===== config.mk =====
export PLATFORM = ihp-sg13g2
export DESIGN_NAME = dp_issue_ctrl
export DESIGN_NICKNAME = d
export VERILOG_FILES = /design/src/rtl/cpu_pkg.sv /design/src/rtl/cond_check.sv /design/src/rtl/dp_issue_ctrl.sv
export SDC_FILE = /design/constraint.sdc
export NUM_CORES = 1
export LEC_CHECK = 0
export BUFFER_PORTS_ARGS = -buffer_cell sg13g2_buf_2
export CORE_ASPECT_RATIO = 1.4
export CORE_MARGIN = 22
export CORE_UTILIZATION = 42
export CTS_BUF_LIST = sg13g2_buf_8
export DETAILED_ROUTE_END_ITERATION = 10
export PLACE_DENSITY_LB_ADDON = 0.1
export SYNTH_ARGS = -nofsm -noshare
export SYNTH_HDL_FRONTEND = slang
export SYNTH_SLANG_ARGS = --single-unit

===== constraint.sdc =====
create_clock -name clk -period 1.9 [get_ports clk]
set_input_delay 0.57 -clock clk [delete_from_list [all_inputs] [get_ports clk]]
set_output_delay 0.57 -clock clk [all_outputs]
set_load 0.05 [all_outputs]

===== src/rtl/cpu_pkg.sv =====
// Shared definitions for the data-processing issue controller: condition codes,
// opcodes, NZCV bit positions, FSM state encoding and the opcode-to-ALU map.
package cpu_pkg;

    localparam int unsigned IR_W    = 32;
    localparam int unsigned FLAG_W  = 4;
    localparam int unsigned OP_W    = 4;
    localparam int unsigned ADDR_W  = 4;
    localparam int unsigned SHIFT_W = 12;

    localparam int unsigned F_N = 3;
    localparam int unsigned F_Z = 2;
    localparam int unsigned F_C = 1;
    localparam int unsigned F_V = 0;

    localparam logic [3:0] COND_EQ = 4'h0;
    localparam logic [3:0] COND_NE = 4'h1;
    localparam logic [3:0] COND_CS = 4'h2;
    localparam logic [3:0] COND_CC = 4'h3;
    localparam logic [3:0] COND_MI = 4'h4;
    localparam logic [3:0] COND_PL = 4'h5;
    localparam logic [3:0] COND_VS = 4'h6;
    localparam logic [3:0] COND_VC = 4'h7;
    localparam logic [3:0] COND_HI = 4'h8;
    localparam logic [3:0] COND_LS = 4'h9;
    localparam logic [3:0] COND_GE = 4'hA;
    localparam logic [3:0] COND_LT = 4'hB;
    localparam logic [3:0] COND_GT = 4'hC;
    localparam logic [3:0] COND_LE = 4'hD;
    localparam logic [3:0] COND_AL = 4'hE;
    localparam logic [3:0] COND_NV = 4'hF;

    localparam logic [OP_W-1:0] OP_AND = 4'h0;
    localparam logic [OP_W-1:0] OP_EOR = 4'h1;
    localparam logic [OP_W-1:0] OP_SUB = 4'h2;
    localparam logic [OP_W-1:0] OP_ADD = 4'h4;
    localparam logic [OP_W-1:0] OP_TST = 4'h8;
    localparam logic [OP_W-1:0] OP_TEQ = 4'h9;
    localparam logic [OP_W-1:0] OP_CMP = 4'hA;
    localparam logic [OP_W-1:0] OP_CMN = 4'hB;

    typedef enum logic [2:0] {
        ST_IDLE   = 3'd0,
        ST_DECODE = 3'd1,
        ST_RD_RS  = 3'd2,
        ST_EXEC   = 3'd3,
        ST_FLAG   = 3'd4,
        ST_WB     = 3'd5,
        ST_DONE   = 3'd6
    } state_e;

    // Compare-class opcodes (TST/TEQ/CMP/CMN) only update flags, never write Rd.
    function automatic logic is_test_op(input logic [OP_W-1:0] op);
        return (op[3:2] == 2'b10);
    endfunction

    function automatic logic [OP_W-1:0] map_opcode(input logic [OP_W-1:0] op);
        case (op)
            OP_TST:  return OP_AND;
            OP_TEQ:  return OP_EOR;
            OP_CMP:  return OP_SUB;
            OP_CMN:  return OP_ADD;
            default: return op;
        endcase
    endfunction

endpackage


===== src/rtl/cond_check.sv =====
// Combinational ARM condition-field evaluator against the current NZCV flags.
module cond_check
    import cpu_pkg::*;
#(
    parameter bit NV_EXECUTES = 1'b0
) (
    input  logic [3:0]        cond,
    input  logic [FLAG_W-1:0] nzcv,
    output logic              pass_c
);

    logic n, z, c, v;

    always_comb begin
        n      = nzcv[F_N];
        z      = nzcv[F_Z];
        c      = nzcv[F_C];
        v      = nzcv[F_V];
        pass_c = 1'b0;
        case (cond)
            COND_EQ: pass_c = z;
            COND_NE: pass_c = !z;
            COND_CS: pass_c = c;
            COND_CC: pass_c = !c;
            COND_MI: pass_c = n;
            COND_PL: pass_c = !n;
            COND_VS: pass_c = v;
            COND_VC: pass_c = !v;
            COND_HI: pass_c = c && !z;
            COND_LS: pass_c = !c || z;
            COND_GE: pass_c = (n == v);
            COND_LT: pass_c = (n != v);
            COND_GT: pass_c = !z && (n == v);
            COND_LE: pass_c = z || (n != v);
            COND_AL: pass_c = 1'b1;
            COND_NV: pass_c = NV_EXECUTES;
            default: pass_c = 1'b0;
        endcase
    end

endmodule


===== src/rtl/dp_issue_ctrl.sv =====
// Issue/control FSM for data-processing instructions: decode, optional Rs read,
// ALU drive, flag-latch strobe and write-back. Outputs are registered from the current state.
module dp_issue_ctrl
    import cpu_pkg::*;
#(
    parameter bit NV_EXECUTES = 1'b0
) (
    input  logic                clk,
    input  logic                rst_n,
    input  logic                ir_valid,
    input  logic [IR_W-1:0]     ir,
    output logic                ir_ready,
    input  logic [FLAG_W-1:0]   NZCV,
    output logic [OP_W-1:0]     ALU_OP,
    output logic                S,
    output logic                alu_c,
    output logic [ADDR_W-1:0]   rn_addr,
    output logic [ADDR_W-1:0]   rm_addr,
    output logic [ADDR_W-1:0]   rs_addr,
    output logic                rs_rd,
    output logic                imm_sel,
    output logic [SHIFT_W-1:0]  shift_ctl,
    output logic [ADDR_W-1:0]   rd_addr,
    output logic                reg_we,
    output logic                done,
    output logic                err
);

    state_e              state_q, state_d;
    logic [IR_W-1:0]     ir_q, ir_d;
    logic                illegal_q, illegal_d;
    logic                alu_c_q, alu_c_d;
    logic                ir_ready_q, ir_ready_d;
    logic [OP_W-1:0]     alu_op_q, alu_op_d;
    logic                s_q, s_d;
    logic [ADDR_W-1:0]   rn_addr_q, rn_addr_d;
    logic [ADDR_W-1:0]   rm_addr_q, rm_addr_d;
    logic [ADDR_W-1:0]   rs_addr_q, rs_addr_d;
    logic                rs_rd_q, rs_rd_d;
    logic                imm_sel_q, imm_sel_d;
    logic [SHIFT_W-1:0]  shift_ctl_q, shift_ctl_d;
    logic [ADDR_W-1:0]   rd_addr_q, rd_addr_d;
    logic                reg_we_q, reg_we_d;
    logic                done_q, done_d;
    logic                err_q, err_d;

    logic                cond_pass_c;
    logic [OP_W-1:0]     opcode_c;
    logic                illegal_c;
    logic                ctl_win_c;
    logic                alu_win_c;

    cond_check #(.NV_EXECUTES(NV_EXECUTES)) u_cond_check (
        .cond   (ir_q[31:28]),
        .nzcv   (NZCV),
        .pass_c (cond_pass_c)
    );

    assign opcode_c  = ir_q[24:21];
    assign illegal_c = (ir_q[27:26] != 2'b00) || (is_test_op(opcode_c) && !ir_q[20]);
    assign ctl_win_c = (state_q == ST_RD_RS) || (state_q == ST_EXEC) ||
                       (state_q == ST_FLAG)  || (state_q == ST_WB);
    assign alu_win_c = (state_q == ST_EXEC) || (state_q == ST_FLAG) || (state_q == ST_WB);

    always_comb begin
        state_d     = state_q;
        ir_d        = ir_q;
        illegal_d   = illegal_q;
        alu_c_d     = alu_c_q;
        alu_op_d    = '0;
        s_d         = 1'b0;
        rn_addr_d   = '0;
        rm_addr_d   = '0;
        rs_addr_d   = '0;
        rs_rd_d     = 1'b0;
        imm_sel_d   = 1'b0;
        shift_ctl_d = '0;
        rd_addr_d   = '0;
        reg_we_d    = 1'b0;
        done_d      = 1'b0;
        err_d       = 1'b0;

        case (state_q)
            ST_IDLE: begin
                if (ir_valid) begin
                    ir_d      = ir;
                    illegal_d = 1'b0;
                    state_d   = ST_DECODE;
                end
            end
            ST_DECODE: begin
                // Carry is frozen here so a mid-op flag latch cannot disturb ADC/SBC/RSC.
                alu_c_d = NZCV[F_C];
                if (illegal_c) begin
                    illegal_d = 1'b1;
                    state_d   = ST_DONE;
                end else if (!cond_pass_c) begin
                    state_d = ST_DONE;
                end else if (!ir_q[25] && ir_q[4]) begin
                    state_d = ST_RD_RS;
                end else begin
                    state_d = ST_EXEC;
                end
            end
            ST_RD_RS: state_d = ST_EXEC;
            ST_EXEC:  state_d = ST_FLAG;
            ST_FLAG:  state_d = ST_WB;
            ST_WB:    state_d = ST_DONE;
            ST_DONE: begin
                alu_c_d = 1'b0;
                state_d = ST_IDLE;
            end
            default:  state_d = ST_IDLE;
        endcase

        if (ctl_win_c) begin
            rn_addr_d   = ir_q[19:16];
            rm_addr_d   = ir_q[3:0];
            rs_addr_d   = ir_q[11:8];
            imm_sel_d   = ir_q[25];
            shift_ctl_d = ir_q[11:0];
            rd_addr_d   = ir_q[15:12];
        end
        if (alu_win_c) begin
            alu_op_d = map_opcode(opcode_c);
        end
        rs_rd_d    = (state_q == ST_RD_RS);
        s_d        = (state_q == ST_FLAG) && ir_q[20];
        reg_we_d   = (state_q == ST_WB) && !is_test_op(opcode_c);
        done_d     = (state_q == ST_DONE);
        err_d      = (state_q == ST_DONE) && illegal_q;
        ir_ready_d = (state_d == ST_IDLE);
    end

    always_ff @(posedge clk) begin
        if (!rst_n) begin
            state_q     <= ST_IDLE;
            ir_q        <= '0;
            illegal_q   <= 1'b0;
            alu_c_q     <= 1'b0;
            ir_ready_q  <= 1'b1;
            alu_op_q    <= '0;
            s_q         <= 1'b0;
            rn_addr_q   <= '0;
            rm_addr_q   <= '0;
            rs_addr_q   <= '0;
            rs_rd_q     <= 1'b0;
            imm_sel_q   <= 1'b0;
            shift_ctl_q <= '0;
            rd_addr_q   <= '0;
            reg_we_q    <= 1'b0;
            done_q      <= 1'b0;
            err_q       <= 1'b0;
        end else begin
            state_q     <= state_d;
            ir_q        <= ir_d;
            illegal_q   <= illegal_d;
            alu_c_q     <= alu_c_d;
            ir_ready_q  <= ir_ready_d;
            alu_op_q    <= alu_op_d;
            s_q         <= s_d;
            rn_addr_q   <= rn_addr_d;
            rm_addr_q   <= rm_addr_d;
            rs_addr_q   <= rs_addr_d;
            rs_rd_q     <= rs_rd_d;
            imm_sel_q   <= imm_sel_d;
            shift_ctl_q <= shift_ctl_d;
            rd_addr_q   <= rd_addr_d;
            reg_we_q    <= reg_we_d;
            done_q      <= done_d;
            err_q       <= err_d;
        end
    end

    assign ir_ready  = ir_ready_q;
    assign ALU_OP    = alu_op_q;
    assign S         = s_q;
    assign alu_c     = alu_c_q;
    assign rn_addr   = rn_addr_q;
    assign rm_addr   = rm_addr_q;
    assign rs_addr   = rs_addr_q;
    assign rs_rd     = rs_rd_q;
    assign imm_sel   = imm_sel_q;
    assign shift_ctl = shift_ctl_q;
    assign rd_addr   = rd_addr_q;
    assign reg_we    = reg_we_q;
    assign done      = done_q;
    assign err       = err_q;

endmodule


==> results of run 1 <==
[Yosys cell counts, types with 2 or more instances]
cell type / instances / area share, %
and3_1: 4 / 0.91
buf_1: 13 / 1.7
o21ai_1: 6 / 0.98
or2_1: 2 / 0.33
nand3_1: 3 / 0.49
nand2_1: 8 / 1.0
mux2_1: 33 / 11
nor2_1: 9 / 1.2
buf_16: 3 / 2.4
a221oi_1: 2 / 0.52
xnor2_1: 3 / 0.78
nor2b_1: 7 / 1.1
inv_1: 10 / 0.98
a22oi_1: 4 / 0.78
nand4_1: 3 / 0.59
and2_1: 58 / 9.4
dfrbpq_1: 68 / 60
nand2b_1: 5 / 0.81
nor3_1: 5 / 0.81
a21oi_1: 4 / 0.65
or3_1: 2 / 0.46
nor4_1: 2 / 0.39
buf_8: 3 / 1.3
[sequential cells by signal, indices dropped and copies added, names as in the netlist]
signal / cells
err: 1
rs_rd: 1
done: 1
rm_addr: 3
ir_ready: 1
alu_c: 1
rd_addr: 4
rs_addr: 4
shift_ctl: 5
illegal_q: 1
rn_addr: 4
reg_we: 1
state_q: 3
ALU_OP: 4
imm_sel: 1
S: 1
ir_q: 32
[power breakdown]
group          switching [µW]  internal [µW]  total (µW)
Clock                     401            668        1070
Combinational             313            321         634
Sequential               60.9           2140        2200
Total                     775           3130        3900
[through the flow]
stage | hold slack (ns) | total power (µW) | util, % | cell area [µm²]
5_1_grt | 0.280 | 4070 | 55.0 | 7050
3_5_place_dp | 0.263 | 2860 | 51.4 | 6590
3_3_place_gp | 0.262 | 2850 | 51.4 | 6590
2_1_floorplan | 0.255 | 2790 | - | 6070
6_report | 0.271 | 3900 | 55.0 | 7050
4_1_cts | 0.272 | 3950 | 55.0 | 7050
[cell families after synthesis]
family          count (synthesis)  share of synthesized area, %
simple gates                  112                          18.4
flops                          68                          59.7
mux                            33                          10.7
buf+inv                        31                          6.80
compound gates                 18                          3.41
xor+xnor                        3                         0.781
other cells                     1                         0.130
[routing by layer]
metal | wire length [µm] | share of wire [%]
Metal3 | 3820 | 39
Metal4 | 71 | 0.73
Metal2 | 5870 | 60
Metal5 | 0 | 0
[worst max-delay path by stage]
stage	startpoint	endpoint	cells past startpoint
floorplan	rst_n	state_q[0]	6
global placement	ir_valid	ir_q[11]	6
detailed placement	ir_valid	ir_q[9]	6
CTS	ir_valid	ir_q[9]	6
global route	ir_valid	ir_q[17]	6
finish	ir_valid	ir_q[9]	6
[cell type report]
| class | instances | area (µm²) | area share (%) |
|---|---|---|---|
| clock buffer | 17 | 401 | 5.68 |
| timing repair buffer | 95 | 847 | 12.0 |
| clock inverter | 12 | 65.3 | 0.926 |
| sequential | 68 | 3330 | 47.2 |
| inverter | 10 | 54.4 | 0.772 |
| tie | 68 | 494 | 7.00 |
| multi-input combinational | 166 | 1860 | 26.4 |
[worst max-delay path, stage by stage]
cell and delay (ns):
buf_2 0.07, nand2_2 0.03, or2_1 0.20, buf_1 0.27
mux2_1 0.21, and2_1 0.08
==> flow_summary_export.csv, run 1 <==
group,metric,value,unit
global_routing,grt_pass1_wl,15100,µm
final_layout,layout-drive-gt1-share,22.7,%
global_routing,antenna_found_initial,0,
final_layout,fin_cells,436,
setup_path,crit_path_start_kind,"primary input",
placed_design,port_buffers,78,
timing,period_minus_slack,1.31,ns
floorplan,rows,35,
global_routing,grt_util_metal3,7.78,%
timing,setup_violations,0,
flow_run,drv_cap,0,
global_routing,grt_max_degree,17,
clock_tree,root_buffer,"buf_8",
outcome,violations,"fanout limit",
clock_tree,cts-resized-gates,0,
power_and_ir_drop,power.density,554,nW/µm²
floorplan,die_h,180,µm
synthesis,syn_area,5580,µm²
timing,fin_ws,0.586,ns
timing,fmax,0.761,GHz
power_and_ir_drop,vdd_ir_drop_max,3.95,mV
final_layout,area_growth,26.4,%
floorplan,tap_cells,0,
setup_path,crit_required,2.02,ns
synthesis,avgSynthCellArea,21.0,µm²
final_layout,fillers,697,
placed_design,pre_cts_ws,0.332,ns
routing,wire_per_inst,22.4,µm
timing,maxSlewViolCount,0,
routing,wl,9760,µm
routing,detail-route-antenna-nets,0,
clock_tree,clkSinkCount,68,
routing,post-route-drc-count,0,
routing,initialDrtViolationCount,109,
setup_path,critPathKind,"in2reg",
floorplan,start_util,43.5,%
min_path,hold_path_end,"rd_addr[1]",
synthesis,ys.flop_type,"dfrbpq_1",
timing,final_hold_viol_count,0,
synthesis,yosysSeqAreaShare,59.7,%
global_routing,metal4_usage,0,%
placed_design,gp_congestion,0.498,
global_routing,grt.busiest_layer,"Metal2",
final_layout,fin_nets,465,
global_routing,use_metal2,15.2,%
synthesis,yosys.cell_types.count,32,
clock_tree,ctsHoldBuffers,0,
setup_path,crit_arrival,1.43,ns
timing,setup_tns,0,ns
setup_path,reg2reg_to,"ir_q[4]",
synthesis,ys_seq_elements,68,
floorplan,core,12800,µm²
clock_tree,cts_tree,"built",
clock_tree,cts_buffers,17,
floorplan,dieArea,25500,µm²
clock_tree,clkTransAtPathRegs,0.03,ns
synthesis,yosys_warnings,1,
synthesis,syn_inst,266,
floorplan,die_w,141,µm
setup_path,endpoint_kind,"flop",
global_routing,overflow,0,
final_layout,mostFrequentLayoutCell,"buf_2",
global_routing,grt_pass1_vias,2195,
routing,avgViaCountPerCell,4.62,
routing,first_pass_iters,4,
final_layout,most-common-layout-cells,"buf_2, dfrbpq_1, tiehi, and2_1, mux2_1",
timing,max-slew-margin-rel,90.6,%
setup_path,cp_max_fo,8,
min_path,hold_depth,1,
global_routing,track_usage,5.54,%
setup_path,r2r_slack,0.67,ns
clock_tree,cts_setup_buffers,0,
setup_path,reg2reg_depth,7,
placed_design,dpl.hpwl,7880,µm
setup_path,rr_startpoint,"state_q[1]",
timing,min_period_over_period,69.2,%
routing,vias,2013,
floorplan,io_pins,79,
timing,finClkSkew,0.00825,ns
min_path,hp-start,"ir_q[13]",
min_path,hold_path.class,"reg2reg",
placed_design,dp.cells,407,
clock_tree,htreeDepth,4,
power_and_ir_drop,p_leak,0.404,µW
final_layout,diodes,0,
clock_tree,clk_latency,0.23,ns
outcome,status,"finished, violations left",
timing,worst_slew_pin_slew,0.235,ns
timing,rsz0062_at_grt,"false",
timing,drv_fanout,1,
clock_tree,clock_path_buffers,2,
(Power assumes the default switching activity.)
==> run 2: changes to the inputs <==
==> constraint.sdc (replaced) <==
create_clock -name clk -period 1.4 [get_ports clk]
set_input_delay 0.42 -clock clk [delete_from_list [all_inputs] [get_ports clk]]
set_output_delay 0.42 -clock clk [all_outputs]
set_load 0.05 [all_outputs]
==> run 2 against run 1 <==
  * The run still ends with fanout limit unresolved
  * Sequential power increased by 36%
  * Highest routed layer unchanged
  * Die area unchanged
  * Flip-flop and latch count unchanged
  * Via count is 4.5% higher
  * Non-clock buffer count up 2
  * Critical path type is now reg2reg
==> flow_summary_export.csv, run 2 (same netlist as run 1, synthesis figures left out) <==
group,metric,value,unit
final_layout,mostFrequentLayoutCell,"buf_2",
routing,wl_metal2,6070,µm
floorplan,core,12800,µm²
routing,initialDrtViolationCount,65,
timing,drv_fanout,1,
clock_tree,clkSinkCount,68,
setup_path,crit_path_start_kind,"flop",
final_layout,regArea,3330,µm²
setup_path,cp_max_fo,6,
timing,min_period_over_period,87.4,%
clock_tree,clkTransAtPathRegs,0.03,ns
timing,fin_ws,0.176,ns
final_layout,multi_input_area,1860,µm²
final_layout,layout-drive-gt1-share,23.1,%
placed_design,dpl.hpwl,8180,µm
outcome,status,"finished, violations left",
routing,metal3_wirelength,3940,µm
final_layout,area_growth,26.5,%
global_routing,grt_pass1_wl,15600,µm
min_path,hold_path.class,"reg2reg",
setup_path,crit_arrival,1.30,ns
setup_path,rr_startpoint,"state_q[1]",
timing,rsz0062_at_grt,"false",
setup_path,crit_path_top_delay_cell,"dfrbpq_1",
setup_path,cp_cell_sequence,"buf_1 -> nand2b_1 -> a21oi_2 -> and2_1 -> nor4_1 -> a221oi_1",
global_routing,antenna_found_initial,0,
setup_path,cp-startpoint,"state_q[1]",
power_and_ir_drop,p_leak,0.394,µW
global_routing,grt_max_degree,17,
global_routing,overflow,0,
min_path,hp-start,"ir_q[3]",
floorplan,die_w,141,µm
clock_tree,htreeDepth,4,
final_layout,fillers,736,
timing,maxSlewViolCount,0,
routing,wire_per_inst,23.0,µm
timing,period_minus_slack,1.22,ns
outcome,violations,"fanout limit",
clock_tree,cts-resized-gates,0,
clock_tree,root_buffer,"buf_8",
routing,first_pass_iters,4,
setup_path,crit_required,1.48,ns
timing,max-slew-margin-rel,91.8,%
setup_path,endpoint_kind,"flop",
placed_design,dpl_cell_area,6590,µm²
final_layout,fin_cells,438,
clock_tree,cts_setup_buffers,0,
global_routing,grt_pass1_vias,2221,
timing,final_hold_viol_count,0,
timing,fmax,0.817,GHz
clock_tree,cts_tree,"built",
floorplan,dieArea,25500,µm²
final_layout,most-common-layout-cells,"buf_2, dfrbpq_1, tiehi, and2_1, mux2_1",
floorplan,die_h,180,µm
routing,wl,10100,µm
clock_tree,clock_path_buffers,2,
setup_path,cp_slowest_stage_delay,0.24,ns
final_layout,fin_nets,467,
flow_run,drv_cap,0,
clock_tree,clk_latency,0.23,ns
floorplan,io_pins,79,
clock_tree,cts_buffers,17,
routing,wl_metal4,84,µm
timing,finClkSkew,0.00513,ns
placed_design,port_buffers,78,
global_routing,track_usage,5.79,%
setup_path,critPathKind,"reg2reg",
routing,avgViaCountPerCell,4.80,
placed_design,dp.cells,409,
floorplan,start_util,43.5,%
power_and_ir_drop,vdd_ir_drop_max,6.50,mV
final_layout,largest_register_ffs,32,
clock_tree,ctsHoldBuffers,0,
final_layout,largest-register,"ir_q",
power_and_ir_drop,power.density,752,nW/µm²
final_layout,final_cell_area,7060,µm²
routing,post-route-drc-count,0,
timing,worst_slew_pin_slew,0.206,ns
placed_design,gp_congestion,0.497,
final_layout,diodes,0,
floorplan,rows,35,
timing,setup_tns,0,ns
routing,detail-route-antenna-nets,0,
floorplan,tap_cells,0,
routing,vias,2104,
placed_design,pre_cts_ws,0.0834,ns
timing,setup_violations,0,
-- run 2: cell types whose count changed in the layout (fill, tap and decap cells not counted) --
cell	previous run	this run
buf_8	18	17
buf_2	78	81
-- run 2: through the flow --
step	util (%)	hold WS (ns)	power, µW
finish	55.0	0.270	5310
CTS	55.0	0.273	5350
global placement	51.4	0.260	3870
global route	55.0	0.284	5530
floorplan	-	0.255	3790
detailed placement	51.4	0.264	3880
-- run 2: critical path: cells and delay by family, from the launching register on --
kind                   cells  cell delay, ns
flip-flops                 1            0.24
AO/OA/AOI/OAI              2            0.30
buffers and inverters      1            0.16
AND/OR/NAND/NOR            3            0.37
-- run 2: report_power, final --
group          internal [µW]  switching, µW  total (µW)
Clock                    907            545        1450
Combinational            432            427         859
Sequential              2900           90.1        2990
-- run 2: layer usage --
layer   GRT usage, %  share of wire, %  vias up
Metal5             0                 0        -
Metal4             0              0.83        0
Metal3          8.41                39       21
Metal2          15.5                60      886
Metal1             -                 -     1197
-- run 2: area by class of cell --
class                           instances  share of cell area [%]
Multi-Input combinational cell        166                    26.4
Timing Repair Buffer                   97                    12.1
Clock buffer                           17                    5.68
Tie cell                               68                    6.99
Sequential cell                        68                    47.2
Clock inverter                         12                   0.925
Inverter                               10                   0.771
-- run 2: worst paths after layout --
check	endpoint	slack [ns]	cells past startpoint
setup reg to reg	state_q[2]	0.18	6
hold / removal	shift_ctl[3]	0.27	1
hold reg to reg	shift_ctl[3]	0.27	1
setup / recovery	state_q[2]	0.18	6
==> run 3: changes to the inputs <==
--- a/config.mk
+++ b/config.mk
@@ -5,13 +5,14 @@
 export SDC_FILE = /design/constraint.sdc
 export NUM_CORES = 1
 export LEC_CHECK = 0
+export ABC_AREA = 1
 export BUFFER_PORTS_ARGS = -buffer_cell sg13g2_buf_2
 export CORE_ASPECT_RATIO = 1.4
 export CORE_MARGIN = 22
 export CORE_UTILIZATION = 42
 export CTS_BUF_LIST = sg13g2_buf_8
 export DETAILED_ROUTE_END_ITERATION = 10
-export PLACE_DENSITY_LB_ADDON = 0.1
+export PLACE_DENSITY = 0.67
 export SYNTH_ARGS = -nofsm -noshare
 export SYNTH_HDL_FRONTEND = slang
 export SYNTH_SLANG_ARGS = --single-unit
==> run 3 against run 2 <==
  * The run still ends with fanout limit unresolved
  * Die area decreased by 5.0%
  * Clock power barely moved
  * Via count rose by 4.7%
  * Highest routed layer is now Metal5
  * Final cell count grew 7.5%
  * Fmax rose by 11%
  * Setup slack improved by 0.12 ns
  * Largest cell class unchanged
  * Sequential power grew 13%
  * Combinational power is 46% higher
  * Global-route usage is 0.10 points lower
  * Synthesized area is 6.9% lower
==> flow_summary_export.csv, run 3 <==
group,metric,value,unit
setup_path,rr_startpoint,"state_q[2]",
setup_path,cp-startpoint,"state_q[2]",
synthesis,yosysTopAreaCell,"dfrbpq_1",
routing,wl,9620,µm
routing,detail-route-antenna-nets,0,
power_and_ir_drop,switching_share,25.2,%
power_and_ir_drop,power.density,887,nW/µm²
final_layout,largest-register,"ir_q",
setup_path,r2r_slack,0.29,ns
clock_tree,clkTransAtPathRegs,0.03,ns
placed_design,dpl.hpwl,7510,µm
setup_path,crit_arrival,1.21,ns
setup_path,reg2reg_depth,6,
final_layout,layout-drive-gt1-share,23.1,%
final_layout,fillers,669,
timing,max-slew-margin-rel,92.2,%
global_routing,grt_pass1_vias,2299,
global_routing,grt_max_degree,17,
synthesis,synth_most_common_cell,"dfrbpq_1",
final_layout,most-common-layout-cells,"buf_2, dfrbpq_1, tiehi, inv_1, a21oi_1",
synthesis,netlist.area_leader.share,64.1,%
power_and_ir_drop,p_leak,0.359,µW
clock_tree,ctsHoldBuffers,0,
outcome,violations,"fanout limit",
routing,avgViaCountPerCell,4.68,
timing,drv_fanout,1,
floorplan,die_h,176,µm
timing,period_minus_slack,1.11,ns
global_routing,overflow,0,
timing,rsz0062_at_grt,"false",
routing,first_pass_iters,4,
clock_tree,cts-resized-gates,0,
final_layout,largest_register_ffs,32,
floorplan,rows,34,
synthesis,synth_commonest_cells,"dfrbpq_1, inv_1, a21oi_1",
placed_design,dp.cells,442,
final_layout,area_growth,32.0,%
power_and_ir_drop,intPower,4550,µW
clock_tree,cts_tree,"built",
routing,post-route-drc-count,0,
final_layout,fin_nets,500,
power_and_ir_drop,post-layout-total-power,6080,µW
timing,finClkSkew,0.00484,ns
floorplan,core,12000,µm²
final_layout,multi_input_area,1440,µm²
timing,fmax,0.904,GHz
min_path,hp-start,"ir_q[8]",
clock_tree,clkSinkCount,68,
clock_tree,clock_path_buffers,2,
global_routing,grt_pass1_wl,14800,µm
floorplan,dieArea,24200,µm²
floorplan,start_util,43.2,%
power_and_ir_drop,clkPwrFrac,24.1,%
floorplan,die_w,138,µm
final_layout,fin_cells,471,
timing,final_hold_viol_count,0,
setup_path,cp_max_fo,8,
clock_tree,root_buffer,"buf_8",
min_path,hold_path_end,"rs_addr[0]",
global_routing,antenna_found_initial,0,
final_layout,mostFrequentLayoutCell,"buf_2",
timing,setup_tns,0,ns
placed_design,gp_congestion,0.533,
final_layout,regArea,3330,µm²
synthesis,syn_inst,297,
final_layout,diodes,0,
timing,setup_violations,0,
timing,min_period_over_period,79.0,%
synthesis,avgSynthCellArea,17.5,µm²
synthesis,yosys_warnings,1,
clock_tree,clk_latency,0.22,ns
clock_tree,cts_buffers,17,
synthesis,syn_area,5190,µm²
floorplan,io_pins,79,
placed_design,port_buffers,78,
outcome,status,"finished, violations left",
synthesis,yosysSeqAreaShare,64.1,%
routing,wire_per_inst,20.4,µm
global_routing,track_usage,5.69,%
routing,vias,2203,
synthesis,yosys.cell_types.count,23,
setup_path,crit_required,1.50,ns
setup_path,critPathKind,"reg2reg",
power_and_ir_drop,vdd_ir_drop_max,15.3,mV
setup_path,endpoint_kind,"flop",
setup_path,reg2reg_to,"ir_q[21]",
floorplan,tap_cells,0,
synthesis,ys.flop_type,"dfrbpq_1",
power_and_ir_drop,switchingPower,1530,µW
clock_tree,htreeDepth,4,
setup_path,crit_path_start_kind,"flop",
timing,maxSlewViolCount,0,
synthesis,ys_seq_elements,68,
routing,initialDrtViolationCount,95,
flow_run,drv_cap,0,
power_and_ir_drop,seqPwrFrac,55.4,%
min_path,hold_depth,2,
timing,worst_slew_pin_slew,0.194,ns
clock_tree,cts_setup_buffers,0,
min_path,hold_path.class,"reg2reg",
synthesis,synth_area_leaders,"dfrbpq_1, a21oi_1, o21ai_1, nor2_1, inv_1",
power_and_ir_drop,combPwrFrac,20.5,%
## run 3: changes by cell type in the layout (fill, tap and decap cells not counted), moves of 5 or more
cell and delta:
and2_1 -56, a21oi_1 +35, mux2_1 -33, inv_1 +32, o21ai_1 +31, nor2_1 +29
nand2_1 +5, nor2b_1 -5
## run 3: cells by family (layout without fill, tap and decap cells)
family,count (synthesis),after routing,synth area share (%)
compound gates,76,76,13.3
xor+xnor,4,4,1.12
buf+inv,65,172,7.96
flops,68,68,64.1
other cells,1,68,0.140
simple gates,83,83,13.4
## run 3: worst max path at each step
stage                           to  depth (start not counted)  slack [ns]
after floorplan           ir_ready                         10        0.27
after global placement    ir_ready                         11        0.14
after detailed placement  ir_ready                         11        0.08
after CTS                 ir_q[21]                          6        0.30
after global routing      ir_ready                         12        0.16
final                     ir_q[21]                          6        0.29
## run 3: power groups by stage
stage                     sequential [µW]  combinational (µW)  clock (µW)
final                                3370                1250        1460
after global routing                 3390                1400        1570
after CTS                            3370                1260        1500
after detailed placement             3390                1260           0
after global placement               3380                1230           0
after floorplan                      3520                 748           0
## run 3: stage by stage
stage	worst slack (ns)	utilization, %	hold slack, ns	cell area [µm²]
after global placement	0.139	53.1	0.258	6390
after detailed placement	0.0797	53.1	0.264	6390
final	0.293	57.0	0.271	6850
after global routing	0.159	57.0	0.281	6850
after floorplan	0.266	-	0.254	5680
after CTS	0.296	57.0	0.271	6850
## run 3: critical path, cell delays in order, from the launching register on
cell	delay, ns
dfrbpq_1	0.24
nor2_2	0.10
nand3_1	0.13
buf_1	0.16
buf_1	0.17
o21ai_1	0.12
a21oi_1	0.05
## run 3: cell type report
class,instances,share of cell area (%)
Clock inverter,12,0.953
Clock buffer,17,5.85
Tie cell,68,7.20
Timing Repair Buffer,99,12.8
Inverter,44,3.55
Sequential cell,68,48.6
Multi-Input combinational cell,163,21.0
## run 3: routing by layer
metal   track usage, %  vias up  wire length [µm]
Metal3            7.69       16              3720
Metal4           0.174        3               137
Metal5               0        -                 3
Metal1               -     1264                 -
Metal2            16.0      920              5760
